### config.mk
export PLATFORM = asap7
export DESIGN_NAME = tick_countdown
export DESIGN_NICKNAME = d
export VERILOG_FILES = /design/src/rtl/tick_countdown.sv
export SDC_FILE = /design/constraint.sdc
export NUM_CORES = 1
export LEC_CHECK = 0
export BUFFER_PORTS_ARGS = -buffer_cell BUFx2_ASAP7_75t_R
export CAP_MARGIN = 20
export CORE_MARGIN = 1
export CORE_UTILIZATION = 56
export CORNER = TC
export DETAILED_ROUTE_END_ITERATION = 10
export PLACE_DENSITY = 0.81
export SKIP_CTS_REPAIR_TIMING = 1
export SYNTH_ARGS = -nofsm -noshare
export SYNTH_HDL_FRONTEND = slang
export SYNTH_SLANG_ARGS = --single-unit
### constraint.sdc
# times in ps, capacitances in fF
create_clock -name clk -period 310 [get_ports clk]
set_clock_uncertainty 5 [all_clocks]
set_input_delay 31 -clock clk [delete_from_list [all_inputs] [get_ports clk]]
set_output_delay 31 -clock clk [all_outputs]
set_load 2 [all_outputs]
### src/rtl/tick_countdown.sv
// tick_countdown: loadable down-counting timer driven by single-cycle tick strobes.
// Counts a programmed number of ticks, then raises a one-cycle expired pulse.
// Supports pause/resume, abort-to-preset and optional auto-reload.
module tick_countdown #(
    parameter int unsigned MAX_COUNT = 99,
    parameter int unsigned NBITS     = $clog2(MAX_COUNT + 1)
) (
    input  logic             clk,
    input  logic             rst,
    input  logic             tick,
    input  logic             load,
    input  logic [NBITS-1:0] load_data,
    input  logic             start,
    input  logic             stop,
    input  logic             clear,
    input  logic             reload_en,
    output logic [NBITS-1:0] remaining,
    output logic             running,
    output logic             paused,
    output logic             done,
    output logic             expired
);

    typedef enum logic [1:0] {
        S_IDLE  = 2'd0,
        S_RUN   = 2'd1,
        S_PAUSE = 2'd2,
        S_DONE  = 2'd3
    } state_e;

    localparam logic [NBITS-1:0] MaxVal = NBITS'(MAX_COUNT);
    localparam logic [NBITS-1:0] One    = NBITS'(1);

    state_e           state_q, state_d;
    logic [NBITS-1:0] preset_q, preset_d;
    logic [NBITS-1:0] remaining_q, remaining_d;
    logic             expired_q, expired_d;
    logic             running_q, paused_q, done_q;
    logic [NBITS-1:0] load_sat_c;

    // Saturate the programmed count to MAX_COUNT
    always_comb begin
        load_sat_c = (load_data > MaxVal) ? MaxVal : load_data;
    end

    // Next-state logic in command priority order: clear > load > start/stop > tick
    always_comb begin
        state_d     = state_q;
        preset_d    = preset_q;
        remaining_d = remaining_q;
        expired_d   = 1'b0;

        if (clear) begin
            state_d     = S_IDLE;
            remaining_d = preset_q;
        end else if (load && (state_q != S_RUN)) begin
            preset_d    = load_sat_c;
            remaining_d = load_sat_c;
            state_d     = S_IDLE;
        end else begin
            case (state_q)
                S_IDLE: begin
                    if (start && (remaining_q != '0)) begin
                        state_d = S_RUN;
                    end
                end
                S_PAUSE: begin
                    if (start) begin
                        state_d = S_RUN;
                    end
                end
                S_DONE: begin
                    if (start && (preset_q != '0)) begin
                        state_d     = S_RUN;
                        remaining_d = preset_q;
                    end
                end
                S_RUN: begin
                    if (tick && (remaining_q <= One)) begin
                        // Terminal tick: pulse, then reload or finish
                        expired_d = 1'b1;
                        if (reload_en) begin
                            remaining_d = preset_q;
                            state_d     = stop ? S_PAUSE : S_RUN;
                        end else begin
                            remaining_d = '0;
                            state_d     = S_DONE;
                        end
                    end else begin
                        if (tick) begin
                            remaining_d = remaining_q - One;
                        end
                        if (stop) begin
                            state_d = S_PAUSE;
                        end
                    end
                end
                default: state_d = S_IDLE;
            endcase
        end
    end

    // State and registered outputs, synchronous active-high reset
    always_ff @(posedge clk) begin
        if (rst) begin
            state_q     <= S_IDLE;
            preset_q    <= '0;
            remaining_q <= '0;
            expired_q   <= 1'b0;
            running_q   <= 1'b0;
            paused_q    <= 1'b0;
            done_q      <= 1'b0;
        end else begin
            state_q     <= state_d;
            preset_q    <= preset_d;
            remaining_q <= remaining_d;
            expired_q   <= expired_d;
            running_q   <= (state_d == S_RUN);
            paused_q    <= (state_d == S_PAUSE);
            done_q      <= (state_d == S_DONE);
        end
    end

    assign remaining = remaining_q;
    assign running   = running_q;
    assign paused    = paused_q;
    assign done      = done_q;
    assign expired   = expired_q;

endmodule
# Word-level counts from Yosys, hierarchy flattened
# Cells that the tools add are included.
# op_classes
add_sub_neg,1
n_mul,0
n_div,0
magnitude_cmp,2
eq_ne,9
n_shift,0
mux,19
bitwise,2
n_reduce_logical,11
# op_table
op,count
$mux W7,7
$mux W2,9
$pmux W7 S2,1
$reduce_bool A7 Y1,2
$eq A2 B2 Y1 const B,4
$pmux W2 S4,1
$gt A7 B7 Y1 const B,1
$le A7 B1 Y1 const B,1
$sub A7 B1 Y7 const B,1
$ne A5 B5 Y1 const B,1
$eq A2 B1 Y1 const B,2
$logic_and A1 B1 Y1,4
$ne A4 B4 Y1 const B,1
$reduce_bool A4 Y1,1
$reduce_or A4 Y1,1
$reduce_and A3 Y1,1
$logic_not A2 Y1,1
$ne A2 B1 Y1 const B,1
$not A1 Y1,2
$reduce_and A2 Y1,1
$mux W1,1
# word_totals
register_bits,20
latchBits,0
mem_bits_rw,0
romBits,0
inputBits,15
output_inout_bits,11
word_cells,51
memories,0

# Longest topological paths before layout
# Gate-level depths: netlist of the first run.
# logic_depth
depth_word,7
mapped_depth,6
depth_no_buf,5

# Least setup slack after synthesis of the first run
# Ideal clock, no wire load.
# synth_path
path_type,register -> register
from,register remaining_q[3] (netlist: remaining[3])
to,register remaining_q[6] (netlist: remaining[6])
setup_time_ps,20.1
t_arrival_ps,239.4
path_slack_ps,45.5
path_stages_with_launch,6
n_path_buf,0
synth_period_minus_slack_ps,264.5
path_cell_list,DFFHQNx1 AND5x2 AND5x1 OR3x2 AO32x1 OA211x2
# synth_via
elab_chain_len,6
word_cells_on_any_way,10
# synth_lines
element,line,source
from (decl),36,"logic [NBITS-1:0] remaining_q, remaining_d;"
from (signal assigned),116,remaining_q <= remaining_d;
$sub A7 B1 Y7 / $le A7 B1 Y1 (equally long branches),"91, 79",
$mux W7 / $logic_and A1 B1 Y1 (equally long branches),"90, 79",
$mux W7,79,if (tick && (remaining_q <= One)) begin
$pmux W7 S2,61,case (state_q)
$mux W7,56,end else if (load && (state_q != S_RUN)) begin
$mux W7,53,if (clear) begin
# Parallel ways exist; a longest one is shown, timed or not. The select of a mux whose other input is x is not followed.
# A chain may end at the register's enable or synchronous reset.

# Worst setup path in the final report of the first run
# layout_path
from,register state_q[0]
to,register remaining_q[5] (netlist: remaining[5])
# layout_via
elab_chain_len,4
word_cells_on_any_way,11
# layout_lines
element,line,source
from (decl),34,"state_e state_q, state_d;"
from (signal assigned),114,state_q <= state_d;
$ne A2 B1 Y1 (tied with other cells),56,
$logic_and A1 B1 Y1 / $pmux W7 S2 (equally long branches),"56, 61",
$ne A5 B5 Y1 (no line) (tied with other cells),n/a,
$reduce_and A3 Y1 (no line) / $mux W7 (equally long branches),n/a,
# Parallel ways exist; a longest one is shown, timed or not.

==> flow_summary_export.csv, run 1 <==
group,metric,value,unit
outcome,status,"finished, final reports clean",
critical_path,slowest_stage,"DFFHQNx1",
detailed_routing,final_antenna_net_count,0,
grt,grt_max_degree,15,
floorplan,io_pins,26,
layout,final_util,69.7,%
detailed_routing,dr.pass1.iters,4,
place,place.gp.congestion,0.518,
detailed_routing,post_drt_wl_per_cell,1.70,um
logic_synthesis,syn_nets,162,
detailed_routing,drtIter0Drc,53,
sta,fin_crit,281,ps
worst_hold_path,hold_path.class,"input port to flip-flop",
sta,fmax,3550,MHz
power_and_ir_drop,seqPwrFrac,49.6,%
sta,finalWorstSetupSlack,28.6,ps
power_and_ir_drop,powerDensity,8190,nW/um^2
critical_path,end_kind,"flip-flop",
clocking,tritoncts,"built",
sta,holdWs,9.16,ps
sta,rsz0062_at_grt,"false",
critical_path,crit_arrival,322,ps
logic_synthesis,postSynthAreaPerCell,0.125,um^2
logic_synthesis,seq_area_frac_synth,31.7,%
floorplan,core_region_area,30.6,um^2
power_and_ir_drop,power.switching,54.0,uW
floorplan,die_area,59.8,um^2
place,dp_slack,34.5,ps
power_and_ir_drop,power_frac_clock,18.9,%
clocking,cts_root_buf,"BUFx2",
power_and_ir_drop,power_frac_comb,31.5,%
detailed_routing,vias,1447,
grt,grt_use_total,7.82,%
logic_synthesis,synth.distinct_cells,33,
sta,slew_headroom,73.6,%
clocking,clock_sinks,20,
floorplan,row_count,20,
power_and_ir_drop,p_leak,0.0177,uW
layout,num-nets-final,190,
detailed_routing,totalWireLength,363,um
critical_path,cp.required,351,ps
critical_path,worstSetupPathType,"flip-flop to flip-flop",
sta,period_share,90.8,%
logic_synthesis,netlist_area,18.4,um^2
sta,hold_violations,0,
place,hpwl,288,um
clocking,insertion_delay,47,ps
place,io_buffers,25,
power_and_ir_drop,p_int,121,uW
detailed_routing,viasPerCell,6.79,
sta,slew_violations,0,
critical_path,startpoint_type,"flip-flop",
critical_path,cp_max_fo,12,
grt,gr-total-overflow,0,
detailed_routing,route.detailed.drc,0,
logic_synthesis,synth_cells,147,
clocking,cts_made_buffers,3,
clocking,htree_levels,1,
sta,setup_tns,0,ps
power_and_ir_drop,swShare,30.9,%
layout,drive_gt1_share,45.7,%
critical_path,path_cells,"INVx1 -> AO21x1 -> AND4x2 -> BUFx3 -> NAND2x1 -> OA211x2",
run,cap_violations,0,
layout,n_antenna_cell,0,
sta,setup_violations,0,
floorplan,die_y,7.73,um
floorplan,die_w,7.73,um
sta,worst_pin_slew,84.5,ps
power_and_ir_drop,ir_drop,0.00432,V
logic_synthesis,synth-seq-cells,20,
layout,syn_to_final_growth,15.9,%
grt,grt_pass1_wl,607,um
logic_synthesis,ys_warn_count,1,
grt,grt_pass1_vias,1373,
clocking,clk_pin_slew,33,ps
clocking,cts_buffer_depth,2,
floorplan,start_util,60.1,%
critical_path,max_stage_delay,74,ps
[cells by family (layout without fill, tap and decap cells)]
kind of cell	after synthesis	after routing	share of synthesized area [%]
xor+xnor	5	5	4.36
compound gates	40	40	27.9
simple gates	48	48	25.8
buf+inv	34	60	10.3
flops	20	20	31.7
[layer usage]
metal | vias up | GRT usage [%] | wire length, um
M3 | 108 | 14.8 | 172
M1 | 575 | - | -
M6 | 0 | 0 | 0
M4 | 14 | 2.45 | 48
M5 | 0 | 2.50 | 13
M7 | - | 0 | 0
M2 | 750 | 18.4 | 129
[registers in the layout (all words and copies together) (netlist names)]
| signal | count |
|---|---|
| done | 1 |
| expired | 1 |
| paused | 1 |
| preset_q | 7 |
| remaining | 7 |
| running | 1 |
| state_q | 2 |
[stage by stage]
step | std cells | cell area (um^2) | power (uW)
2_1_floorplan | 147 | 18.4 | 134
3_3_place_gp | 209 | 21.0 | 144
3_5_place_dp | 209 | 21.0 | 145
4_1_cts | 212 | 21.3 | 174
5_1_grt | 213 | 21.3 | 179
6_report | 213 | 21.3 | 175
[power groups by stage]
stage	Sequential, uW	Combinational [uW]	Clock [uW]
after floorplan	88.1	46.0	0
after global placement	89.8	54.2	0
after detailed placement	89.9	54.6	0
after CTS	86.6	55.0	32.7
after global routing	86.9	57.6	34.7
final	86.6	55.1	33.0
[final cells by class]
type | instances | area (um^2)
flip-flops and latches | 20 | 5.83
repair buffers | 30 | 2.25
multi-input cells | 93 | 10.7
fillers | 160 | 9.29
well taps | 40 | 1.17
clock buffers | 3 | 0.219
inverters | 27 | 1.20
[path summary, 6_finish.rpt]
check,slack [ps],cells past startpoint,endpoint,startpoint
max,29,6,remaining[5],state_q[0]
min reg2reg,70,2,preset_q[1],preset_q[1]
min,9,3,running,rst
max reg2reg,29,6,remaining[5],state_q[0]
[cell usage in the layout, fill, tap and decap left out]
master / count
AO211x2: 1
AND2x2: 7
OR2x2: 2
OR3x2: 1
AND5x2: 1
AOI221x1: 1
AO33x2: 4
AO21x1: 6
INVx2: 1
NAND2x1: 8
AND4x2: 2
AOI211x1: 2
NOR2x1: 5
AND5x1: 3
AND3x1: 9
AO32x1: 2
OAI21x1: 2
AO221x2: 1
AND4x1: 1
OA21x2: 6
BUFx2: 29
NAND2x2: 1
NOR3x1: 1
AO22x1: 1
XNOR2x2: 5
OR3x1: 6
AO31x2: 2
DFFHQNx1: 20
OA211x2: 12
OR5x1: 1
BUFx3: 4
INVx1: 26
[Yosys cell counts, drive strengths merged]
cell     n  area share, %
AOI211   2            1.9
AO32     2            1.3
AO33     4            3.2
OR2      2           0.95
AOI221   1            1.1
BUF      7            3.8
OR5      1           0.63
XNOR2    5            4.4
OA21     6            3.3
OR3      7            3.4
AO31     2            2.5
NAND2    9            4.6
AND4     3            1.8
AND3     9            4.3
AND5     4            3.5
AND2     7            3.3
AO22     1           0.71
DFFHQN  20             32
OA211   12            7.6
NOR2     5            2.4
INV     27            6.5
AO221    1           0.87
NOR3     1           0.87
AO211    1            1.3
AO21     6            2.9
OAI21    2            1.3
[critical path: cells and delay by family (launching register included)]
kind,cells,cell delay (ps)
AOI/OAI and AO/OA,2,74
buffers and inverters,2,67
DFF,1,74
and+or+nand+nor,2,57
No activity file was read; power rests on OpenSTA's default activity.
==> inputs of run 2 (changes only) <==
CAP_MARGIN = 10   (was 20)
REMOVE_ABC_BUFFERS = 1   (was default)
==> run 2 against run 1 <==
Compared with the run above: clock power is 20% higher; clock-buffer cell count is 1 higher; non-clock buffer count stayed put; power is 3.8% higher; cell count is 0.47% higher; combinational power hardly changed; flip-flop and latch count stayed put; sequential power hardly changed; worst hold slack worse by 0.87 ps; worst setup slack worse by 0.48 ps; die area stayed put; design area is 0.55% higher; highest routed layer unchanged.
==> flow_summary_export.csv, run 2 (synthesis gave the netlist of run 1 again) <==
group,metric,value,unit
outcome,status,"finished, final reports clean",
floorplan,die_y,7.73,um
detailed_routing,drtIter0Drc,30,
floorplan,row_count,20,
layout,syn_to_final_growth,16.6,%
grt,grt_pass1_vias,1322,
place,io_buffers,25,
clocking,clock_sinks,20,
layout,drive_gt1_share,46.0,%
sta,slew_violations,0,
detailed_routing,routedLengthm2,130,um
clocking,htree_levels,1,
grt,grt_max_degree,15,
critical_path,cp.required,351,ps
clocking,clk_pin_slew,35,ps
sta,period_share,90.9,%
clocking,insertion_delay,47,ps
detailed_routing,vias,1475,
floorplan,start_util,60.1,%
grt,grt_pass1_wl,591,um
clocking,cts_buffer_depth,2,
critical_path,crit_arrival,323,ps
place,place.gp.congestion,0.509,
sta,rsz0062_at_grt,"false",
sta,worst_pin_slew,88.5,ps
grt,grt_use_total,7.61,%
layout,layout_commonest_cell,"BUFx2",
detailed_routing,highest_layer,"M5",
power_and_ir_drop,powerDensity,8460,nW/um^2
place,hpwl,281,um
worst_hold_path,hold_path.class,"input port to flip-flop",
layout,n_antenna_cell,0,
clocking,cts_root_buf,"BUFx2",
critical_path,startpoint_type,"flip-flop",
detailed_routing,final_antenna_net_count,0,
floorplan,io_pins,26,
floorplan,die_w,7.73,um
layout,stdcell_count,214,
sta,fmax,3550,MHz
run,cap_violations,0,
clocking,tritoncts,"built",
sta,setup_violations,0,
sta,setup_tns,0,ps
sta,hold_violations,0,
power_and_ir_drop,p_leak,0.0178,uW
sta,fin_crit,282,ps
detailed_routing,dr.pass1.iters,2,
detailed_routing,route.m3.wl,171,um
detailed_routing,viasPerCell,6.89,
detailed_routing,route.detailed.drc,0,
detailed_routing,totalWireLength,357,um
sta,slew_headroom,72.3,%
power_and_ir_drop,ir_drop,0.00488,V
layout,final_cell_mix,"BUFx2, INVx1, DFFHQNx1",
critical_path,worstSetupPathType,"flip-flop to flip-flop",
grt,gr-total-overflow,0,
floorplan,core_region_area,30.6,um^2
clocking,cts_made_buffers,3,
place,dp.cells,209,
layout,num-nets-final,190,
critical_path,cp_max_fo,12,
critical_path,end_kind,"flip-flop",
detailed_routing,wl_m4,43,um
floorplan,die_area,59.8,um^2
detailed_routing,post_drt_wl_per_cell,1.67,um
==> run 2: cell count changes in the layout (fill, tap and decap cells not counted), sizes merged <==
cell / change
BUF: +1
==> run 2: path summary, 6_finish.rpt <==
| check | startpoint | to | slack, ps | depth (start not counted) |
|---|---|---|---|---|
| min | load_data[1] | remaining[1] | 8 | 3 |
| min reg2reg | preset_q[1] | preset_q[1] | 70 | 2 |
| max | state_q[0] | remaining[3] | 28 | 6 |
| max reg2reg | state_q[0] | remaining[3] | 28 | 6 |
==> run 2: through the flow <==
stage / hold slack, ps / setup WS (ps) / total power [uW] / area (um^2) / utilization [%]
global placement: 49.9 / 37.3 / 144 / 21.0 / 68.7
detailed placement: 50.4 / 32.7 / 144 / 21.0 / 68.7
finish: 8.28 / 28.1 / 181 / 21.4 / 70.0
global route: 6.51 / 15.3 / 187 / 21.4 / 70.0
floorplan: 21.7 / 34.3 / 131 / 17.7 / -
CTS: -7.61 / 27.5 / 181 / 21.4 / 69.8
==> run 2: cell type report <==
cell class / count / area [um^2]
clock buffers: 4 / 0.335
fillers: 171 / 9.17
inverters: 27 / 1.20
multi-input cells: 93 / 10.7
flip-flops and latches: 20 / 5.83
well taps: 40 / 1.17
repair buffers: 30 / 2.25
==> run 2: worst max-delay path, cell delays in order (launching register included) <==
cell,delay [ps]
DFFHQNx1,74
INVx1,33
AO21x1,39
AND4x2,45
BUFx3,33
NAND2x1,12
OA211x2,36
==> run 2: layer usage <==
metal | GRT usage (%) | up-vias
M1 | - | 576
M2 | 17.2 | 768
M3 | 15.2 | 112
M4 | 2.52 | 19
M5 | 2.07 | 0
M6 | 0 | 0
M7 | 0 | -
==> run 2: report_power, final <==
part,switching [uW],internal (uW)
Sequential,5.34,81.2
Clock,23.7,15.9
Combinational,25.9,29.3
==> inputs of run 3 (changes only) <==
ABC_CLOCK_PERIOD_IN_PS = 310   (was default)
CORE_UTILIZATION = 48   (was 56)
PLACE_DENSITY = 0.73   (was 0.81)
==> run 3 against run 2 <==
Compared with the run above: non-clock buffer count is 1 higher; design area is 0.95% higher; highest routed layer unchanged; critical path depth is 1 lower; worst setup slack worse by 15 ps; largest power group unchanged; critical path type unchanged.
==> flow_summary_export.csv, run 3 (synthesis gave the netlist of run 1 again) <==
group,metric,value,unit
sta,setup_violations,0,
worst_hold_path,hold_path.class,"input port to flip-flop",
grt,grt_pass1_wl,597,um
critical_path,cp.required,340,ps
floorplan,io_pins,26,
sta,slew_headroom,74.7,%
floorplan,core_region_area,36.6,um^2
critical_path,worstSetupPathType,"flip-flop to flip-flop",
floorplan,die_area,67.1,um^2
detailed_routing,final_antenna_net_count,0,
layout,num-nets-final,191,
detailed_routing,route.detailed.drc,0,
power_and_ir_drop,power,181,uW
clocking,cts_made_buffers,3,
layout,layout_commonest_cell,"BUFx2",
critical_path,end_kind,"flip-flop",
critical_path,crit_arrival,327,ps
power_and_ir_drop,ir_drop,0.00252,V
outcome,status,"finished, final reports clean",
floorplan,die_w,8.19,um
clocking,insertion_delay,48,ps
detailed_routing,vias,1423,
layout,drive_gt1_share,46.3,%
place,io_buffers,25,
sta,setup_tns,0,ps
grt,gr-total-overflow,0,
floorplan,start_util,50.3,%
sta,fin_crit,297,ps
clocking,tritoncts,"built",
layout,n_antenna_cell,0,
detailed_routing,viasPerCell,6.50,
layout,final_cell_mix,"BUFx2, INVx1, DFFHQNx1",
power_and_ir_drop,powerDensity,8380,nW/um^2
place,hpwl,281,um
clocking,clk_pin_slew,36,ps
run,cap_violations,0,
sta,slew_violations,0,
sta,period_share,95.8,%
clocking,cts_buffer_depth,2,
layout,nFillCells,209,
floorplan,row_count,22,
power_and_ir_drop,p_leak,0.0180,uW
detailed_routing,post_drt_wl_per_cell,1.65,um
sta,worst_pin_slew,81.0,ps
place,place.gp.congestion,0.533,
detailed_routing,totalWireLength,361,um
critical_path,startpoint_type,"flip-flop",
floorplan,die_y,8.19,um
grt,grt_use_total,6.99,%
clocking,htree_levels,1,
sta,rsz0062_at_grt,"false",
layout,syn_to_final_growth,17.7,%
clocking,clock_sinks,20,
detailed_routing,drtIter0Drc,31,
sta,fmax,3370,MHz
grt,grt_max_degree,15,
clocking,cts_root_buf,"BUFx2",
sta,hold_violations,0,
grt,grt_pass1_vias,1347,
critical_path,cp_max_fo,14,
detailed_routing,dr.pass1.iters,3,
==> run 3: cell count changes in the layout (fill, tap and decap cells not counted) <==
cell	before	now
BUFx3	4	5
==> run 3: critical path, stage by stage (launching register included) <==
cell and delay, ps:
DFFHQNx1 75, INVx1 35, AO21x1 39, AND4x2 68, AO221x2 35, OA211x2 26
==> run 3: final cells by class <==
type / instances / area [um^2] / area share [%]
Clock buffer: 4 / 0.335 / 1.55
Sequential cell: 20 / 5.83 / 26.9
Tap cell: 44 / 1.28 / 5.93
Inverter: 27 / 1.20 / 5.52
Multi-Input combinational cell: 93 / 10.7 / 49.3
Timing Repair Buffer: 31 / 2.33 / 10.8
==> run 3: power by group <==
group	leakage (uW)	switching, uW	internal [uW]
Sequential	0.00446	4.46	81.2
Clock	0.000341	23.6	15.9
Combinational	0.0132	26.6	29.7
==> run 3: path summary, 6_finish.rpt <==
check / from / slack [ps] / to / cells past startpoint
min: rst / 7 / running / 3
min reg2reg: preset_q[1] / 70 / preset_q[1] / 2
max reg2reg: state_q[0] / 13 / remaining[0] / 5
max: state_q[0] / 13 / remaining[0] / 5
==> run 3: stage by stage <==
stage / std cells / hold slack [ps] / util [%] / worst slack, ps / cell area (um^2)
finish: 219 / 6.91 / 59.2 / 13.0 / 21.7
global route: 219 / 6.53 / 59.2 / 5.62 / 21.7
detailed placement: 214 / 49.7 / 58.1 / 19.0 / 21.2
CTS: 218 / -7.70 / 59.0 / 16.4 / 21.6
global placement: 214 / 49.7 / 58.1 / 26.3 / 21.2
floorplan: 140 / 21.7 / - / 34.3 / 17.7
==> run 3: per-layer routing <==
metal	part of all wire (%)	wire length [um]	track usage, %	vias to the layer above
M5	4.4	16	3.22	0
M4	9.7	35	2.03	18
M3	48	172	13.6	106
M7	0	0	0	-
M6	0	0	0	0
M2	38	137	15.3	721
M1	-	-	-	578
